[src/rtl/param_frame_tx_pkg.sv]
// Shared definitions for the frequency-sweep parameter link (TX framer and RX rebuild FSM).
// Holds frame tags, frame length, state encoding and the byte-position mux.
package param_frame_tx_pkg;

  localparam logic [7:0] TAG_MAX   = 8'h01;
  localparam logic [7:0] TAG_MIN   = 8'h02;
  localparam logic [7:0] TAG_STEP  = 8'h03;
  localparam int         FRAME_LEN = 12;

  typedef enum logic [1:0] {
    IDLE = 2'd0,
    SEND = 2'd1,
    GAP  = 2'd2
  } frame_state_t;

  // Byte at position idx of a frame: tag followed by the value MSB first.
  function automatic logic [7:0] frame_byte(
    input logic [3:0]  idx,
    input logic [23:0] max_word,
    input logic [23:0] min_word,
    input logic [23:0] step_word
  );
    logic [7:0] b;
    case (idx)
      4'd0:    b = TAG_MAX;
      4'd1:    b = max_word[23:16];
      4'd2:    b = max_word[15:8];
      4'd3:    b = max_word[7:0];
      4'd4:    b = TAG_MIN;
      4'd5:    b = min_word[23:16];
      4'd6:    b = min_word[15:8];
      4'd7:    b = min_word[7:0];
      4'd8:    b = TAG_STEP;
      4'd9:    b = step_word[23:16];
      4'd10:   b = step_word[15:8];
      4'd11:   b = step_word[7:0];
      default: b = 8'h00;
    endcase
    return b;
  endfunction

endpackage

[src/rtl/param_frame_tx.sv]
// Transmit-side framer: snapshots max/min/step on start and feeds a 12-byte
// tagged frame to an external byte-wide UART TX with an inter-byte gap and done timeout.
module param_frame_tx
  import param_frame_tx_pkg::*;
#(
  parameter int unsigned GAP_CYCLES   = 2,
  parameter int unsigned DONE_TIMEOUT = 2000000
) (
  input  logic        clk,
  input  logic        RSTn,
  input  logic        start,
  input  logic [23:0] fre_max,
  input  logic [23:0] fre_min,
  input  logic [23:0] fre_step,
  input  logic        TX_Done_Sig,
  output logic        TX_En_Sig,
  output logic [7:0]  TX_Data,
  output logic        busy,
  output logic        done,
  output logic        err
);

  localparam logic [3:0]  LAST_IDX   = 4'(FRAME_LEN - 1);
  localparam logic [7:0]  GAP_LOAD   = 8'(GAP_CYCLES - 1);
  localparam logic [31:0] TO_LAST    = 32'(DONE_TIMEOUT - 1);
  localparam logic        TO_ENABLED = (DONE_TIMEOUT != 0);

  frame_state_t state;
  logic [3:0]   idx;
  logic [23:0]  snap_max;
  logic [23:0]  snap_min;
  logic [23:0]  snap_step;
  logic [7:0]   gap_cnt;
  logic [31:0]  to_cnt;
  logic         timeout_hit;

  // to_cnt equals the number of SEND cycles already elapsed, so the abort is
  // decided one cycle before the registered err becomes visible.
  assign timeout_hit = TO_ENABLED && (to_cnt == TO_LAST);

  always_ff @(posedge clk or negedge RSTn) begin
    if (!RSTn) begin
      state     <= IDLE;
      idx       <= 4'd0;
      snap_max  <= 24'd0;
      snap_min  <= 24'd0;
      snap_step <= 24'd0;
      gap_cnt   <= 8'd0;
      to_cnt    <= 32'd0;
      TX_En_Sig <= 1'b0;
      TX_Data   <= 8'h00;
      busy      <= 1'b0;
      done      <= 1'b0;
      err       <= 1'b0;
    end else begin
      done <= 1'b0;
      err  <= 1'b0;
      case (state)
        IDLE: begin
          if (start) begin
            snap_max  <= fre_max;
            snap_min  <= fre_min;
            snap_step <= fre_step;
            idx       <= 4'd0;
            to_cnt    <= 32'd0;
            TX_En_Sig <= 1'b1;
            TX_Data   <= TAG_MAX;
            busy      <= 1'b1;
            state     <= SEND;
          end
        end
        SEND: begin
          // A completion in the same cycle as the timeout still counts as success.
          if (TX_Done_Sig) begin
            TX_En_Sig <= 1'b0;
            if (idx == LAST_IDX) begin
              done  <= 1'b1;
              busy  <= 1'b0;
              state <= IDLE;
            end else begin
              idx     <= idx + 4'd1;
              gap_cnt <= GAP_LOAD;
              state   <= GAP;
            end
          end else if (timeout_hit) begin
            TX_En_Sig <= 1'b0;
            err       <= 1'b1;
            busy      <= 1'b0;
            state     <= IDLE;
          end else begin
            to_cnt <= to_cnt + 32'd1;
          end
        end
        GAP: begin
          if (gap_cnt == 8'd0) begin
            TX_En_Sig <= 1'b1;
            TX_Data   <= frame_byte(idx, snap_max, snap_min, snap_step);
            to_cnt    <= 32'd0;
            state     <= SEND;
          end else begin
            gap_cnt <= gap_cnt - 8'd1;
          end
        end
        default: state <= IDLE;
      endcase
    end
  end

endmodule
[config.mk]
export PLATFORM = asap7
export DESIGN_NAME = param_frame_tx
export DESIGN_NICKNAME = d
export VERILOG_FILES = /design/src/rtl/param_frame_tx_pkg.sv /design/src/rtl/param_frame_tx.sv
export SDC_FILE = /design/constraint.sdc
export NUM_CORES = 1
export LEC_CHECK = 0
export ABC_AREA = 1
export BUFFER_PORTS_ARGS = -buffer_cell BUFx2_ASAP7_75t_R
export CORE_ASPECT_RATIO = 1.1
export CORE_MARGIN = 0.75
export CORE_UTILIZATION = 35
export CORNER = BC
export CTS_BUF_LIST = BUFx16f_ASAP7_75t_R
export CTS_CLUSTER_SIZE = 40
export DETAILED_ROUTE_END_ITERATION = 12
export PLACE_DENSITY = 0.56
export SYNTH_ARGS = -nofsm -noshare
export SYNTH_HDL_FRONTEND = slang
export SYNTH_SLANG_ARGS = --single-unit
[constraint.sdc]
# times in ps, capacitances in fF
create_clock -name clk -period 217 [get_ports clk]
set_clock_uncertainty 20 [all_clocks]
set_input_delay 21.7 -clock clk [delete_from_list [all_inputs] [get_ports clk]]
set_output_delay 21.7 -clock clk [all_outputs]
set_load 10 [all_outputs]
==> results of run 1 <==
==> kinds of logic (layout without fill, tap and decap cells) <==
group                     count (synthesis)  after routing  share of synthesized area (%)
AOI/OAI and AO/OA                       215            215                           19.9
other                                     1            130                         0.0379
DFF                                     130            130                           42.7
buffers and inverters                   141            631                           6.78
xor gates and xnor gates                  2              2                          0.278
and+or+nand+nor                         346            346                           30.3
==> final timing paths <==
path / from / end / slack [ps] / depth (start not counted)
min in group asynchronous: RSTn / snap_min[13]$_DFFE_PN0P_ / 4 / 5
setup reg to reg: gap_cnt[1]$_DFFE_PN0P_ / to_cnt[19]$_DFFE_PN0P_ / -9 / 10
hold / removal: TX_Done_Sig / done$_DFF_PN0_ / 3 / 4
max in group asynchronous: RSTn / gap_cnt[3]$_DFFE_PN0P_ / 128 / 5
setup / recovery: gap_cnt[1]$_DFFE_PN0P_ / to_cnt[19]$_DFFE_PN0P_ / -9 / 10
hold reg to reg: busy$_DFFE_PN0P_ / busy$_DFFE_PN0P_ / 20 / 1
==> power by group through the flow <==
stage	Sequential [mW]	Combinational, mW	Clock, mW
2_1_floorplan	1.49	1.72	0
3_3_place_gp	1.51	2.07	0
3_5_place_dp	1.51	2.08	0
4_1_cts	1.50	2.48	1.23
5_1_grt	1.52	2.68	1.27
6_report	1.50	2.57	1.22
==> placed cells by master (no fill, tap or decap), types with 17 or more instances in the layout <==
master       instances
BUFx3               92
AO21x1              98
NOR2x1             153
INVx1               99
TIEHIx1            130
BUFx2              378
NAND3x1             41
NAND2x1             75
OAI21x1             62
DFFASRHQNx1        130
AOI21x1             18
BUFx6f              20
BUFx16f             17
==> area by class of cell <==
cell class	instances	area [µm²]	area share, %
clock inverters	13	1.08	0.634
inverters	104	4.68	2.75
repair inverters	2	0.233	0.137
well taps	140	4.08	2.40
clock buffers	17	5.45	3.20
repair buffers	495	39.5	23.2
flip-flops and latches	130	49.3	29.0
multi-input cells	563	60.2	35.4
tie cells	130	5.69	3.34
==> per-stage QoR <==
stage / setup WS (ps) / util (%) / cell area (µm²)
after global placement: -5.97 / 42.6 / 139
after CTS: -7.52 / 50.7 / 166
final: -8.73 / 52.1 / 170
after global routing: -16.5 / 52.1 / 170
after detailed placement: -6.20 / 42.6 / 139
after floorplan: -28.5 / - / 122
==> per-layer routing <==
metal / vias up / GRT usage [%] / routed length, µm / part of all wire (%)
M3: 390 / 20.3 / 1580 / 55
M7: - / 0 / 0 / 0
M4: 58 / 1.58 / 163 / 5.7
M6: 0 / 0 / 0 / 0
M5: 0 / 1.99 / 49 / 1.7
M2: 5274 / 20.5 / 1080 / 38
M1: 3778 / - / - / -
==> flip-flops by register name, indices dropped and copies added (netlist names) <==
signal	flops
state	2
TX_En_Sig	1
done	1
snap_max	24
TX_Data	8
err	1
to_cnt	32
gap_cnt	8
snap_min	24
idx	4
snap_step	24
busy	1
==> timing repair <==
action | in CTS | in global routing
hold buffers | 259 | 33
setup endpoints to repair | 35 | 62
gates resized for setup | 17 | 21
gates cloned | 2 | 2
setup buffers | 2 | 8
pin swaps | 11 | 12
endpoints found under the hold margin | 135 | 33
==> worst reg2reg max path: stages (launching register included) <==
cell,delay [ps]
DFFASRHQNx1,48
NAND2x2,11
NOR2x2,12
NAND3x2,9
NOR3x1,12
AOI21x1,10
BUFx6f,18
NAND2x2,19
BUFx6f,21
NAND2x1,11
NAND2x1,9
==> impl_metrics.json, run 1 <==
{
  "status": "finished with violations",
  "violations": "setup timing",
  "drc_errors": 0,
  "grt_max_degree": 35,
  "setup_slack_ps": -8.73,
  "p_clk_share_pct": 23.1,
  "n_fill_cell": 1702,
  "die_width_um": 18.8,
  "clockBufferDepth": 2,
  "place_inst": 1259,
  "setup_viol": 33,
  "rows": 70,
  "power_density_nw_per_um2": 31100,
  "wl_per_cell_um": 1.80,
  "grt-ovfl-total": 0,
  "clock-sinks": 130,
  "io_pins": 88,
  "maxCapViolCount": 0,
  "fin_cells": 1594,
  "fp.coreArea_um2": 327,
  "dr.pass1.iters": 4,
  "min_period_ps": 226,
  "start_kind": "register",
  "synthCells": 835,
  "drt_wl_total_um": 2870,
  "antenna-diode-count": 0,
  "switchingPower_mw": 2.13,
  "finalSetupTns_ps": -147,
  "avgViaCountPerCell": 5.96,
  "cts_tree": "built",
  "drt-initial-drc-count": 221,
  "path_class": "reg -> reg",
  "grt_pass1_vias": 9149,
  "syn_area_per_cell_um2": 0.138,
  "cts_buffers": 17,
  "path_cells": "NAND2x2 -> NOR2x2 -> NAND3x2 -> NOR3x1 -> AOI21x1 -> BUFx6f -> NAND2x2 -> BUFx6f -> NAND2x1 -> NAND2x1",
  "critPathTopFamily": "simple AND/OR/NAND/NOR gates",
  "max_stage_delay_ps": 48,
  "swShare_pct": 40.3,
  "holdWs_ps": 2.92,
  "synth_top_area_cell": "DFFASRHQNx1",
  "via_count": 9500,
  "fin_crit_sh_pct": 104,
  "area_growth_pct": 47.6,
  "clk_latency_ps": 57,
  "path_buf_inv": 2,
  "max_freq_mhz": 4430,
  "root_buffer": "BUFx16f",
  "worst_pin_slew_ps": 90.5,
  "p_leak_nw": 94.6,
  "drive_gt1_share_pct": 41.7,
  "synth_area_um2": 115,
  "initial_core_util_pct": 35.3,
  "seqPwrFrac_pct": 28.3,
  "yosysMostFrequentCell": "NOR2x1",
  "grt_pass1_wl_um": 4490,
  "slew_viol_final": 0,
  "rsz0062_at_grt": "yes",
  "grt.total_usage_pct": 9.17,
  "combPwrFrac_pct": 48.5,
  "gp_congestion": 0.567,
  "netlist.area_leader.share_pct": 42.7,
  "intPower_mw": 3.16,
  "p_total_mw": 5.29,
  "port_buffers": 87,
  "worst_ep_required_time_ps": 224,
  "hold_viol_final": 0,
  "slew_headroom_pct": 71.7,
  "max-vdd-ir-drop_mv": 13.5,
  "hold_class": "in -> reg",
  "end_kind": "register",
  "clkTransAtPathRegs_ps": 11,
  "yosys_warnings": 1,
  "cts-htree-levels": 4,
  "dpl.hpwl_um": 1960,
  "synthArstFlopShare_pct": 100,
  "synth-main-ff-cell": "DFFASRHQNx1",
  "seq_area_frac_synth_pct": 42.7,
  "synthTopCellsByArea": "DFFASRHQNx1, NOR2x1, AO21x1, NAND3x1, NAND2x1",
  "cp_slowest_cell": "DFFASRHQNx1",
  "synth_common_cells": "NOR2x1, DFFASRHQNx1, INVx1",
  "synth_cell_types": 34,
  "ant_nets": 0,
  "die_area_um2": 386,
  "die_h_um": 20.5,
  "ys_seq_elements": 130,
  "worstPathMaxFanout": 6,
  "cp.arrival_ps": 233,
  "fin_nets": 1519
}
Power figures use the tool's default switching activity.
==> inputs of run 2 (changes only) <==
--- a/config.mk
+++ b/config.mk
@@ -8,4 +8,6 @@
 export ABC_AREA = 1
 export BUFFER_PORTS_ARGS = -buffer_cell BUFx2_ASAP7_75t_R
+export CELL_PAD_IN_SITES_DETAIL_PLACEMENT = 0
+export CELL_PAD_IN_SITES_GLOBAL_PLACEMENT = 1
 export CORE_ASPECT_RATIO = 1.1
 export CORE_MARGIN = 0.75
@@ -15,5 +17,5 @@
 export CTS_CLUSTER_SIZE = 40
 export DETAILED_ROUTE_END_ITERATION = 12
-export PLACE_DENSITY = 0.56
+export PLACE_DENSITY = 0.66
 export SYNTH_ARGS = -nofsm -noshare
 export SYNTH_HDL_FRONTEND = slang
--- a/constraint.sdc
+++ b/constraint.sdc
@@ -4,3 +4,3 @@
 set_input_delay 21.7 -clock clk [delete_from_list [all_inputs] [get_ports clk]]
 set_output_delay 21.7 -clock clk [all_outputs]
-set_load 10 [all_outputs]
+set_load 5 [all_outputs]
==> impl_metrics.json, run 2 (synthesis gave the netlist of run 1 again) <==
{
  "stdcell_area_um2": 171,
  "largest_reg_flops": 32,
  "rows": 70,
  "initial_core_util_pct": 35.3,
  "clock-sinks": 130,
  "seqPwrFrac_pct": 28.7,
  "dr_wl_m4_um": 141,
  "dpl.hpwl_um": 1930,
  "wl_per_cell_um": 1.75,
  "combPwrFrac_pct": 47.2,
  "maxCapViolCount": 0,
  "layout_commonest_cell": "BUFx2",
  "setup_viol": 15,
  "die_area_um2": 386,
  "min_period_ps": 221,
  "gp_congestion": 0.569,
  "cts_buffers": 17,
  "worstRegToRegCells": 9,
  "violations": "setup timing",
  "p_leak_nw": 97.5,
  "hold_class": "in -> reg",
  "drt_wl_total_um": 2760,
  "wl_m2_um": 1100,
  "cts-htree-levels": 4,
  "path_class": "reg -> reg",
  "worstPathMaxFanout": 7,
  "path_cells": "BUFx3 -> NOR2x1 -> NAND2x1 -> NOR2x1 -> NAND2x2 -> OA21x2 -> NOR3x1 -> NAND2x2 -> NAND2x1",
  "postPlaceCellArea_um2": 140,
  "area_growth_pct": 48.5,
  "path_depth": 9,
  "hold_viol_final": 0,
  "path_buf_inv": 1,
  "rsz0062_at_grt": "yes",
  "dr_wl_m3_um": 1480,
  "drt-initial-drc-count": 152,
  "root_buffer": "BUFx16f",
  "die_width_um": 18.8,
  "drc_errors": 0,
  "fin_nets": 1503,
  "status": "finished with violations",
  "worst_pin_slew_ps": 123,
  "p_clk_share_pct": 24.1,
  "n_fill_cell": 1694,
  "reg2reg_from": "to_cnt[12]$_DFFE_PN0P_",
  "slew_viol_final": 0,
  "clk_latency_ps": 49,
  "finalSetupTns_ps": -27.0,
  "setup_slack_ps": -4.16,
  "fp.coreArea_um2": 327,
  "fin_crit_sh_pct": 102,
  "dp_slack_ps": -5.42,
  "max-vdd-ir-drop_mv": 12.0,
  "die_h_um": 20.5,
  "layout_common_cells": "BUFx2, NOR2x1, DFFASRHQNx1, TIEHIx1, BUFx3",
  "via_count": 9276,
  "hold_depth": 5,
  "antenna-diode-count": 0,
  "r2r-end": "to_cnt[19]$_DFFE_PN0P_",
  "start_kind": "register",
  "grt_pass1_vias": 8957,
  "io_pins": 88,
  "holdWs_ps": 0.550,
  "critPathTopFamily": "simple AND/OR/NAND/NOR gates",
  "cts_tree": "built",
  "port_buffers": 87,
  "drive_gt1_share_pct": 41.7,
  "intPower_mw": 3.12,
  "power_density_nw_per_um2": 30300,
  "ant_nets": 0,
  "p_total_mw": 5.18,
  "end_kind": "register",
  "max_stage_delay_ps": 45,
  "switchingPower_mw": 2.06,
  "slew_headroom_pct": 61.6,
  "grt-ovfl-total": 0,
  "swShare_pct": 39.8,
  "largest-register": "to_cnt",
  "dr.pass1.iters": 5,
  "critPathCapture": "to_cnt[19]$_DFFE_PN0P_",
  "max_freq_mhz": 4520,
  "clkTransAtPathRegs_ps": 13,
  "grt_pass1_wl_um": 4380,
  "worst_ep_required_time_ps": 239,
  "crit_path_start": "to_cnt[12]$_DFFE_PN0P_",
  "cp.arrival_ps": 243,
  "grt.total_usage_pct": 8.90,
  "reg2reg_slack_ps": -4,
  "avgViaCountPerCell": 5.87,
  "clockBufferDepth": 2,
  "cp_slowest_cell": "DFFASRHQNx1",
  "grt_max_degree": 66
}
[run 2: cell count changes in the layout (fill, tap and decap cells not counted), moves of 3 or more]
cell	previous run	this run
INVx3	4	1
INVx2	6	10
INVx1	99	96
BUFx3	92	102
BUFx2	378	349
NAND3x1	41	36
NAND3x2	7	12
[run 2: how the worst min path moves through the flow]
stage,from,endpoint,slack (ps)
floorplan,RSTn,TX_Data[0]$_DFFE_PN0P_,-15
global placement,RSTn,to_cnt[23]$_DFFE_PN0P_,5
detailed placement,RSTn,to_cnt[23]$_DFFE_PN0P_,5
CTS,fre_max[12],snap_max[12]$_DFFE_PN0P_,-3
global route,fre_max[14],snap_max[14]$_DFFE_PN0P_,0.06
finish,fre_min[22],snap_min[22]$_DFFE_PN0P_,0.6
[run 2: layout make-up]
| cell class | instances | area (µm²) | share of cell area, % |
|---|---|---|---|
| inverter | 104 | 4.72 | 2.76 |
| multi-input combinational | 563 | 60.8 | 35.5 |
| timing repair buffer | 481 | 39.4 | 23.0 |
| tap | 140 | 4.08 | 2.38 |
| tie | 130 | 5.69 | 3.32 |
| clock buffer | 17 | 5.45 | 3.18 |
| clock inverter | 15 | 1.76 | 1.03 |
| sequential | 130 | 49.3 | 28.8 |
[run 2: per-layer routing]
metal	GRT usage [%]	up-vias	share of wire, %
M2	20.5	5140	40
M7	0	-	0
M3	19.3	341	53
M1	-	3746	-
M4	1.90	49	5.1
M5	1.52	0	1.4
M6	0	0	0
[run 2: through the flow]
| step | std cells | util, % |
|---|---|---|
| floorplan | 964 | - |
| global route | 1580 | 52.4 |
| detailed placement | 1270 | 43.0 |
| CTS | 1570 | 51.5 |
| finish | 1580 | 52.4 |
| global placement | 1270 | 43.0 |
[run 2: timing repair]
action,4_1_cts,5_1_grt
pin swaps,24,10
resized for setup,18,30
cloned,1,3
hold endpoints to repair,182,1
setup buffers,5,6
hold buffers,262,1
setup endpoints to repair,34,105
[run 2: power by group through the flow]
stage | clock (mW) | sequential [mW] | combinational (mW)
after global placement | 0 | 1.51 | 2.03
after CTS | 1.26 | 1.49 | 2.33
final | 1.25 | 1.49 | 2.45
after detailed placement | 0 | 1.51 | 2.04
after floorplan | 0 | 1.49 | 1.66
after global routing | 1.29 | 1.51 | 2.56
[run 2: worst min-delay path: cells and delay by family]
| kind | cells | cell delay [ps] |
|---|---|---|
| buf+inv | 4 | 47 |
| compound gates | 1 | 14 |
